File: src/rtl/se_selfcomp_monitor.sv
// Self-composition timing-leak monitor: pairs the accepted outputs of two SE copies.
// Define SE_VALUE_CHECK_EN to store results in the skew buffer and compare paired values.
module se_selfcomp_monitor #(
    parameter int WIDTH     = 128,
    parameter int DEPTH     = 4,
    parameter int CNT_W     = 16,
    parameter int TXN_LIMIT = 16,
    localparam int SW       = $clog2(DEPTH) + 1
) (
    input  logic             clock,
    input  logic             reset,
    input  logic             start,
    input  logic             io_out_ready,
    input  logic             io_out_validOne,
    input  logic [WIDTH-1:0] io_out_resultOne,
    input  logic             io_out_validTwo,
    input  logic [WIDTH-1:0] io_out_resultTwo,
    output logic             bothValid,
    output logic             timingLeak,
    output logic             timingLeakDone,
    output logic             overflow,
    output logic [CNT_W-1:0] leakCycle,
    output logic [SW-1:0]    maxSkew,
    output logic [CNT_W-1:0] txnCount,
    output logic             valueMismatch
);

    typedef enum logic [1:0] {IDLE, RUN, DONE} state_e;

    state_e           state_q, state_d;
    logic [CNT_W-1:0] cyc_q, cyc_d;
    logic [CNT_W-1:0] txn_q, txn_d, txn_inc;
    logic [CNT_W-1:0] lcyc_q, lcyc_d;
    logic [SW-1:0]    max_q, max_d;
    logic [SW-1:0]    skew_q, skew_d;
    logic             leak_q, leak_d;
    logic             ovf_q, ovf_d;
    logic             lead_q, lead_d;
    logic             fire1, fire2, lead_fire, lag_fire;
    logic             push, pop, pair;

    assign fire1     = io_out_validOne & io_out_ready;
    assign fire2     = io_out_validTwo & io_out_ready;
    // lead_q = 1 means copy one is ahead and owns the buffered entries
    assign lead_fire = lead_q ? fire1 : fire2;
    assign lag_fire  = lead_q ? fire2 : fire1;
    assign txn_inc   = txn_q + 1'b1;

    always_comb begin
        state_d = state_q;
        cyc_d   = cyc_q;
        txn_d   = txn_q;
        lcyc_d  = lcyc_q;
        max_d   = max_q;
        skew_d  = skew_q;
        leak_d  = leak_q;
        ovf_d   = ovf_q;
        lead_d  = lead_q;
        push    = 1'b0;
        pop     = 1'b0;
        pair    = 1'b0;
        if (start) begin
            state_d = RUN;
            cyc_d   = '0;
            txn_d   = '0;
            lcyc_d  = '0;
            max_d   = '0;
            skew_d  = '0;
            leak_d  = 1'b0;
            ovf_d   = 1'b0;
            lead_d  = 1'b0;
        end else if (state_q == RUN) begin
            if (cyc_q != '1) cyc_d = cyc_q + 1'b1;
            if ((fire1 != fire2) && !leak_q) begin
                leak_d = 1'b1;
                lcyc_d = cyc_q;
            end
            if (skew_q == '0) begin
                if (fire1 && fire2) begin
                    pair = 1'b1;
                end else if (fire1 || fire2) begin
                    push   = 1'b1;
                    lead_d = fire1;
                    skew_d = SW'(1);
                end
            end else if (lead_fire && lag_fire) begin
                push = 1'b1;
                pop  = 1'b1;
                pair = 1'b1;
            end else if (lead_fire) begin
                if (skew_q == SW'(DEPTH)) begin
                    ovf_d   = 1'b1;
                    state_d = DONE;
                end else begin
                    push   = 1'b1;
                    skew_d = skew_q + 1'b1;
                end
            end else if (lag_fire) begin
                pop    = 1'b1;
                pair   = 1'b1;
                skew_d = skew_q - 1'b1;
            end
            if (skew_d > max_q) max_d = skew_d;
            if (pair) begin
                txn_d = txn_inc;
                if (txn_inc == CNT_W'(TXN_LIMIT)) state_d = DONE;
            end
        end
    end

    always_ff @(posedge clock or posedge reset) begin
        if (reset) begin
            state_q <= IDLE;
            cyc_q   <= '0;
            txn_q   <= '0;
            lcyc_q  <= '0;
            max_q   <= '0;
            skew_q  <= '0;
            leak_q  <= 1'b0;
            ovf_q   <= 1'b0;
            lead_q  <= 1'b0;
        end else begin
            state_q <= state_d;
            cyc_q   <= cyc_d;
            txn_q   <= txn_d;
            lcyc_q  <= lcyc_d;
            max_q   <= max_d;
            skew_q  <= skew_d;
            leak_q  <= leak_d;
            ovf_q   <= ovf_d;
            lead_q  <= lead_d;
        end
    end

`ifdef SE_VALUE_CHECK_EN
    localparam int AW = $clog2(DEPTH);

    logic [WIDTH-1:0] mem_q [DEPTH];
    logic [AW-1:0]    wr_q, wr_d, rd_q, rd_d;
    logic             vmis_q, vmis_d;
    logic [WIDTH-1:0] head, lead_res, lag_res, push_data;

    assign head      = mem_q[rd_q];
    assign lead_res  = lead_q ? io_out_resultOne : io_out_resultTwo;
    assign lag_res   = lead_q ? io_out_resultTwo : io_out_resultOne;
    assign push_data = (skew_q == '0)
                     ? (fire1 ? io_out_resultOne : io_out_resultTwo)
                     : lead_res;

    always_comb begin
        wr_d   = wr_q;
        rd_d   = rd_q;
        vmis_d = vmis_q;
        if (start) begin
            wr_d   = '0;
            rd_d   = '0;
            vmis_d = 1'b0;
        end else begin
            if (push) wr_d = wr_q + 1'b1;
            if (pop)  rd_d = rd_q + 1'b1;
            if (pair) begin
                if (skew_q == '0) begin
                    if (io_out_resultOne != io_out_resultTwo) vmis_d = 1'b1;
                end else if (head != lag_res) begin
                    vmis_d = 1'b1;
                end
            end
        end
    end

    always_ff @(posedge clock or posedge reset) begin
        if (reset) begin
            wr_q   <= '0;
            rd_q   <= '0;
            vmis_q <= 1'b0;
        end else begin
            wr_q   <= wr_d;
            rd_q   <= rd_d;
            vmis_q <= vmis_d;
        end
    end

    // Data storage needs no reset; occupancy is tracked by the pointers and skew_q
    always_ff @(posedge clock) begin
        if (push) mem_q[wr_q] <= push_data;
    end

    assign valueMismatch = vmis_q;
`else
    logic unused_data;
    assign unused_data   = ^{io_out_resultOne, io_out_resultTwo, push, pop};
    assign valueMismatch = 1'b0;
`endif

    assign bothValid      = io_out_validOne & io_out_validTwo;
    assign timingLeak     = leak_q;
    assign timingLeakDone = (state_q == DONE);
    assign overflow       = ovf_q;
    assign leakCycle      = lcyc_q;
    assign maxSkew        = max_q;
    assign txnCount       = txn_q;

endmodule

File: config.mk
export PLATFORM = asap7
export DESIGN_NAME = se_selfcomp_monitor
export DESIGN_NICKNAME = d
export VERILOG_FILES = /design/src/rtl/se_selfcomp_monitor.sv
export SDC_FILE = /design/constraint.sdc
export NUM_CORES = 1
export LEC_CHECK = 0
export BUFFER_PORTS_ARGS = -buffer_cell BUFx2_ASAP7_75t_R
export CORE_AREA = 1 1 11.8 12
export CORNER = BC
export CTS_CLUSTER_SIZE = 20
export DETAILED_ROUTE_END_ITERATION = 8
export DIE_AREA = 0 0 12.8 13
export PLACE_DENSITY = 0.93
export SYNTH_ARGS = -nofsm -noshare
export SYNTH_HDL_FRONTEND = slang
export SYNTH_SLANG_ARGS = --single-unit
File: constraint.sdc
# times in ps, capacitances in fF
create_clock -name clock -period 270 [get_ports clock]
set_input_delay 0 -clock clock [delete_from_list [all_inputs] [get_ports clock]]
set_output_delay 0 -clock clock [all_outputs]
set_load 10 [all_outputs]
==> results of run 1 <==
## state kept, by name (all words and copies together) (netlist names)
register and count:
cyc_q 16, leakCycle 16, txnCount 16, maxSkew 3, skew_q 3, state_q 2
lead_q 1, overflow 1, timingLeak 1
## placed cells by master, fill, tap and decap left out, types with 15 or more instances in the layout
cell         netlist  layout
TIEHIx1            1      59
AND3x1            17      17
NAND2x1           15      15
DFFASRHQNx1       59      59
OAI22x1           16      16
OA21x2            16      16
BUFx2             16      51
OR3x1             24      24
INVx1             53      53
AND2x2            20      20
## per-layer routing
metal  vias to the layer above  routed length (µm)  GRT usage (%)
M1                        1281                   -              -
M2                        1878                 312           15.2
M3                         260                 476           14.4
M4                          41                 115           2.70
M5                           0                  25           2.13
M6                           0                   0              0
M7                           -                   0              0
## power groups by stage
stage / Combinational, µW / Sequential, µW / Clock [µW]
after detailed placement: 104 / 208 / 0
after global routing: 111 / 203 / 293
after global placement: 103 / 207 / 0
after CTS: 106 / 203 / 282
after floorplan: 90.9 / 208 / 0
final: 107 / 202 / 282
## through the flow
step	setup WS (ps)	instances
global placement	24.0	511
floorplan	20.1	391
global route	11.6	533
finish	16.1	533
detailed placement	20.9	511
CTS	16.5	533
## path summary, 6_finish.rpt
| check | endpoint | cells past startpoint |
|---|---|---|
| setup / recovery | state_q[1] | 7 |
| hold reg to reg | leakCycle[13] | 1 |
| hold / removal | leakCycle[9] | 4 |
| max in group asynchronous | cyc_q[6] | 4 |
| min in group clock | lead_q | 4 |
| setup reg to reg | state_q[1] | 7 |
## logic make-up after synthesis
group                     count (synthesis)
AOI/OAI and AO/OA                        70
xor gates and xnor gates                 17
buffers and inverters                    69
DFF                                      59
other                                     2
and+or+nand+nor                         116
## tightest hold or removal path, delay by kind of cell
kind	cells	cell delay (ps)
buf+inv	4	71
## cell type report
cell class / instances / area (µm²)
Tie cell: 60 / 2.62
Multi-Input combinational cell: 203 / 21.9
Fill cell: 481 / 58.0
Tap cell: 80 / 2.33
Sequential cell: 59 / 22.4
Clock buffer: 13 / 1.63
Timing Repair Buffer: 62 / 4.69
Clock inverter: 3 / 0.219
Inverter: 53 / 2.32
==> flow_summary.toml, run 1 <==
[placed_design]
dp_hpwl_um = 672
gp_congestion = 0.556
place_area_um2 = 55.8
port_buffers = 44

[run]
maxCapViolCount = 0

[die]
fp.dieH_um = 13
ioPinCount = 302
die_area_um2 = 166
rows = 40
die_w_um = 12.8
initial_core_util_pct = 41.2
core_um2 = 116

[routing]
routedWlPerCell_um = 1.74
drt-total-wl_um = 930
ant_nets = 0
first_pass_iters = 4
vias_per_cell = 6.49
dr_total_vias = 3460
first_iter_violations = 57
drc = 0

[synthesis]
ys_ff_latch = 59
synth_most_common_cell = "DFFASRHQNx1"
syn_area_per_cell_um2 = 0.144
yosys.area_share.simple_pct = 22.6
synth_compound_area_share_pct = 17.4
ys_warn_count = 1
synth_commonest_cells = "DFFASRHQNx1, INVx1, OR3x1, AND2x2, AND3x1"
synth_comb_area_leader = "simple AND/OR/NAND/NOR gates"
yosysSeqAreaShare_pct = 46.8
synth_cell_type_count = 33
netlist_area_um2 = 47.8
synthAdderAreaFrac_pct = 0
synth-xor-area-share_pct = 5.70
synth.top_cells.by_area = "DFFASRHQNx1, OAI22x1, INVx1, OR3x1, XNOR2x2"
synthCells = 333
async_flop_share_pct = 100
synth-main-ff-cell = "DFFASRHQNx1"
synth.top_cell.area_share_pct = 46.8
synth_top_area_cell = "DFFASRHQNx1"

[grt]
grt-ovfl-total = 0
grt_pass1_vias = 3287
grt_start_max_net_pins = 60
grt_pass1_wl_mm = 1.52
grt_use_total_pct = 7.04

[cts]
numCtsBuffers = 9
hold_buffers = 6
cts_resized = 0
clk_pin_slew_ps = 16
htree_levels = 3
cts_tree = "built"
root_buffer = "BUFx4"
postCtsSetupRepairBufs = 0
cts_max_path_buffers = 2
cts_sinks = 59
clk_latency_ps = 46

[sta]
finalHoldViolCount = 1
final.period_utilization_pct = 94.0
rsz0062_at_grt = "no"
maxSlewHeadroom_pct = 55.8
max_freq_ghz = 3.94
fin_hold_ws_ps = -2.78
tns_ps = 0
period_needed_ps = 254
finalSetupViolCount = 0
fin_skew_ps = 3.30
slew_viol_final = 0
tightest_slew_ps = 141

[critical_path]
ff2ff_setup_slack_ps = 16
cp_max_fo = 5
arrival_ps = 286
worstSetupStartpoint = "txnCount[3]"
cp_slowest_cell = "OR5x2"
end_kind = "register"
path_delay_family = "simple AND/OR/NAND/NOR gates"
critPathKind = "reg2reg"
cp_num_buf_inv = 0
cp.required_ps = 302
crit-reg2reg-launch = "txnCount[3]"
slowest_delay_ps = 48
cp_cell_sequence = "OR4x2 > OR4x2 > OR5x2 > OA21x2 > OR4x1 > OA21x2 > AOI21x1"
start_kind = "register"

[pwr]
powerDensity_mw_per_mm2 = 10200
leakage_uw = 0.0285
p_sw_uw = 203
clkPwrFrac_pct = 47.7
p_seq_share_pct = 34.3
ir_drop_mv = 2.92
internal_power_uw = 388
comb_power_share_pct = 18.0
netSwitchingFraction_pct = 34.3
power_uw = 591

[run_status]
status = "finished, violations left"
violations = "negative hold slack"

[layout]
stdcell_area_um2 = 58.1
antennaDiodeCount = 0
drive_above_1_share_pct = 34.0
area_delta_synth_final_pct = 21.4
fin_util_pct = 50.0
nets = 710

[min_path]
hold_path_class = "in2async"
Power figures use the tool's default switching activity.
==> run 2, diff against run 1 <==
--- a/config.mk
+++ b/config.mk
@@ -8,6 +8,7 @@
 export BUFFER_PORTS_ARGS = -buffer_cell BUFx2_ASAP7_75t_R
 export CORE_AREA = 1 1 11.8 12
 export CORNER = BC
+export CTS_BUF_LIST = BUFx4_ASAP7_75t_R
 export CTS_CLUSTER_SIZE = 20
 export DETAILED_ROUTE_END_ITERATION = 8
 export DIE_AREA = 0 0 12.8 13
==> run 2 against run 1 <==
The flow still finishes with violations (negative hold slack). Die area did not move. Design area fell by 0.75%. Cell count did not move. Sequential power barely moved. Clock power fell by 20%. Power fell by 9.6%. Critical endpoint unchanged. Largest power group unchanged. Count of clock-buffer cells in the layout fell by 3. Largest cell class unchanged. Setup slack got worse by 1.4 ps.
==> flow_summary.toml, run 2 (synthesized netlist as in run 1, its figures left out) <==
[cts]
htree_levels = 3
postCtsSetupRepairBufs = 0
clk_latency_ps = 47
numCtsBuffers = 9
cts_max_path_buffers = 2
clk_pin_slew_ps = 17
cts_tree = "built"
root_buffer = "BUFx4"
cts_sinks = 59

[sta]
tns_ps = 0
max_freq_ghz = 3.92
rsz0062_at_grt = "no"
fin_hold_ws_ps = -1.98
finalHoldViolCount = 11
tightest_slew_ps = 147
fin_skew_ps = 3.49
slew_viol_final = 0
finalSetupViolCount = 0
period_needed_ps = 255
final.period_utilization_pct = 94.5
maxSlewHeadroom_pct = 54.0

[critical_path]
cp_max_fo = 5
r2r-end = "state_q[1]"
start_kind = "register"
cp.required_ps = 302
end_kind = "register"
arrival_ps = 288
rr_worst_depth = 7
ff2ff_setup_slack_ps = 15
endpoint = "state_q[1]"
critPathKind = "reg2reg"
crit-reg2reg-launch = "txnCount[3]"
worstSetupStartpoint = "txnCount[3]"

[placed_design]
port_buffers = 44
dp_hpwl_um = 672
place_area_um2 = 55.8
gp_congestion = 0.556

[run_status]
violations = "negative hold slack"
status = "finished, violations left"

[pwr]
ir_drop_mv = 3.09
leakage_uw = 0.0280
powerDensity_mw_per_mm2 = 9270
power_uw = 534

[layout]
antennaDiodeCount = 0
area_delta_synth_final_pct = 20.5
drive_above_1_share_pct = 34.0
stdcell_area_um2 = 57.6
final_cell_mix = "DFFASRHQNx1, TIEHIx1, INVx1"
fillers = 488
nets = 710

[die]
die_w_um = 12.8
ioPinCount = 302
fp.dieH_um = 13
die_area_um2 = 166
core_um2 = 116
initial_core_util_pct = 41.2
rows = 40

[routing]
drt-total-wl_um = 948
first_pass_iters = 5
routedWlPerCell_um = 1.78
vias_per_cell = 6.51
dr_total_vias = 3468
first_iter_violations = 77
ant_nets = 0
drc = 0

[grt]
grt_pass1_wl_mm = 1.54
grt_start_max_net_pins = 60
grt_use_total_pct = 7.17
grt_pass1_vias = 3288
grt-ovfl-total = 0

[run]
maxCapViolCount = 0

[min_path]
hold_path_class = "in2async"
-- run 2: what timing repair did --
action / CTS / global route
endpoints found under the hold margin: 66 / 0
hold buffers: 6 / 0
resized for setup: 0 / 0
-- run 2: stage by stage --
stage	util (%)	setup slack, ps	hold slack [ps]	instances
floorplan	-	20.1	19.6	391
global placement	48.1	24.0	24.8	511
detailed placement	48.1	20.9	25.0	511
CTS	49.7	16.3	1.61	533
global route	49.7	11.2	0.742	533
finish	49.7	14.7	-1.98	533
-- run 2: how the worst min path moves through the flow --
stage / start / endpoint / cells past startpoint
6_report: reset / leakCycle[9] / 4
5_1_grt: io_out_validOne / lead_q / 4
4_1_cts: io_out_validOne / lead_q / 4
3_5_place_dp: start / cyc_q[15] / 2
3_3_place_gp: start / overflow / 2
2_1_floorplan: start / txnCount[11] / 2
-- run 2: report_power, final --
part | internal, µW | total, µW | leakage [µW] | switching, µW
sequential | 195 | 202 | 0.00596 | 6.98
clock | 97.0 | 225 | 0.00101 | 128
combinational | 36.7 | 107 | 0.0210 | 69.9
-- run 2: layout make-up --
cell class                 count  area (µm²)  share of cell area, %
clock buffer                  10        1.02                   1.77
clock inverter                 6       0.394                  0.683
inverter                      53        2.32                   4.02
multi-input combinational    203        21.9                   38.0
sequential                    59        22.4                   38.8
tap                           80        2.33                   4.05
tie                           60        2.62                   4.55
timing repair buffer          62        4.69                   8.15
-- run 2: critical path: stages (launching register included) --
cell and delay (ps):
DFFASRHQNx1 45, OR4x2 39, OR4x2 38, OR5x2 48, OA21x2 17, OR4x1 23
OA21x2 20, AOI21x1 9
-- run 2: per-layer routing --
layer  routed length [µm]  vias up  global-route usage, %  share of wire, %
M1                      -     1281                      -                 -
M2                    318     1905                   15.3                34
M3                    489      248                   14.9                52
M4                    118       34                   2.97                12
M5                     22        0                   1.83               2.3
M6                      0        0                      0                 0
M7                      0        -                      0                 0
==> run 3, diff against run 2 <==
--- a/config.mk
+++ b/config.mk
@@ -6,12 +6,12 @@
 export NUM_CORES = 1
 export LEC_CHECK = 0
 export BUFFER_PORTS_ARGS = -buffer_cell BUFx2_ASAP7_75t_R
-export CORE_AREA = 1 1 11.8 12
+export CORE_AREA = 0.5 0.5 11.3 11.5
 export CORNER = BC
 export CTS_BUF_LIST = BUFx4_ASAP7_75t_R
 export CTS_CLUSTER_SIZE = 20
 export DETAILED_ROUTE_END_ITERATION = 8
-export DIE_AREA = 0 0 12.8 13
+export DIE_AREA = 0 0 11.8 12
 export PLACE_DENSITY = 0.93
 export SYNTH_ARGS = -nofsm -noshare
 export SYNTH_HDL_FRONTEND = slang
==> constraint.sdc (replaced) <==
# times in ps, capacitances in fF
create_clock -name clock -period 270 [get_ports clock]
set_input_delay 27 -clock clock [delete_from_list [all_inputs] [get_ports clock]]
set_output_delay 27 -clock clock [all_outputs]
set_load 10 [all_outputs]
==> run 3 against run 2 <==
The run now ends clean. Power shrank 1.1%. Largest power group unchanged. Sequential power is essentially flat. Routed wire length shrank 3.1%. Fmax shrank 0.43%.
==> flow_summary.toml, run 3 (synthesized netlist as in run 1, its figures left out) <==
[run_status]
status = "complete, no violations"

[cts]
numCtsBuffers = 9
hold_buffers = 0
postCtsSetupRepairBufs = 0
htree_levels = 3
clk_latency_ps = 45
root_buffer = "BUFx4"
cts_sinks = 59
cts_tree = "built"
cts_max_path_buffers = 2
cts_resized = 0
clk_pin_slew_ps = 16

[routing]
first_pass_iters = 3
drc = 0
wl_m4_um = 106
wl_m2_um = 306
routedWlPerCell_um = 1.75
ant_nets = 0
vias_per_cell = 6.56
dr_wl_m3_um = 486
drt-total-wl_um = 919
dr_total_vias = 3451
first_iter_violations = 47

[critical_path]
end_kind = "register"
slowest_delay_ps = 49
crit-reg2reg-launch = "txnCount[3]"
cp_cell_sequence = "OR4x2 > OR4x2 > OR5x2 > OA21x2 > OR4x1 > OA21x2 > AOI21x1"
cp_max_fo = 5
cp_num_buf_inv = 0
cp_slowest_cell = "OR5x2"
cp.required_ps = 301
arrival_ps = 287
start_kind = "register"
path_delay_family = "simple AND/OR/NAND/NOR gates"
critPathKind = "reg2reg"
worstSetupStartpoint = "txnCount[3]"

[sta]
period_needed_ps = 256
finalSetupViolCount = 0
maxSlewHeadroom_pct = 54.7
finalHoldViolCount = 0
final.period_utilization_pct = 95.0
max_freq_ghz = 3.90
tns_ps = 0
slew_viol_final = 0
tightest_slew_ps = 145
fin_skew_ps = 2.81
rsz0062_at_grt = "no"

[layout]
fillers = 530
nets = 704
regArea_um2 = 22.4
area_delta_synth_final_pct = 19.7
final_cell_mix = "DFFASRHQNx1, TIEHIx1, INVx1"
fin_cells = 526
drive_above_1_share_pct = 33.0
multi_input_area_um2 = 21.9
antennaDiodeCount = 0

[placed_design]
dp_hpwl_um = 683
port_buffers = 44
placed_cells = 511
gp_congestion = 0.546

[grt]
grt_use_total_pct = 8.11
grt_pass1_wl_mm = 1.50
grt_start_max_net_pins = 60
grt-ovfl-total = 0
grt_pass1_vias = 3216

[pwr]
ir_drop_mv = 3.85
leakage_uw = 0.0278
power_uw = 529
powerDensity_mw_per_mm2 = 9240

[die]
die_area_um2 = 142
initial_core_util_pct = 41.2
die_w_um = 11.8
core_um2 = 116
rows = 40
ioPinCount = 302
fp.dieH_um = 12

[min_path]
hold_path_class = "in2reg"
holdCritStartpoint = "start"

[run]
maxCapViolCount = 0
-- run 3: area by class of cell --
| type | count | area share [%] |
|---|---|---|
| Multi-Input combinational cell | 203 | 38.2 |
| Timing Repair Buffer | 56 | 7.54 |
| Clock buffer | 10 | 1.78 |
| Clock inverter | 5 | 0.637 |
| Sequential cell | 59 | 39.1 |
| Inverter | 53 | 4.05 |
| Tie cell | 60 | 4.59 |
| Tap cell | 80 | 4.08 |
-- run 3: final timing paths --
| kind | endpoint | slack [ps] | depth (start not counted) |
|---|---|---|---|
| min | txnCount[11] | 3 | 2 |
| max in group asynchronous | cyc_q[1] | 218 | 3 |
| min reg2reg | leakCycle[1] | 39 | 1 |
| max reg2reg | state_q[1] | 14 | 7 |
| min in group asynchronous | leakCycle[9] | 13 | 3 |
| max | state_q[1] | 14 | 7 |
-- run 3: stage by stage --
stage | utilization, % | setup WS, ps | area [µm²] | hold slack (ps)
after floorplan | - | 20.1 | 50.4 | 37.5
after global placement | 48.1 | 23.7 | 55.8 | 38.6
after detailed placement | 48.1 | 20.0 | 55.8 | 38.8
after CTS | 49.3 | 15.2 | 57.2 | 2.56
after global routing | 49.3 | 10.0 | 57.2 | 1.73
final | 49.3 | 13.6 | 57.2 | 3.26
-- run 3: layer usage --
| metal | GRT usage (%) | up-vias | part of all wire (%) |
|---|---|---|---|
| M4 | 2.66 | 34 | 12 |
| M1 | - | 1268 | - |
| M3 | 16.7 | 258 | 53 |
| M6 | 0 | 0 | 0 |
| M5 | 2.00 | 0 | 2.1 |
| M2 | 18.4 | 1891 | 33 |
| M7 | 0 | - | 0 |
-- run 3: report_power, final --
part | internal (µW) | switching [µW] | total, µW | leakage, µW
combinational | 35.8 | 69.9 | 106 | 0.0209
sequential | 196 | 7.08 | 203 | 0.00596
clock | 96.6 | 124 | 220 | 0.00101
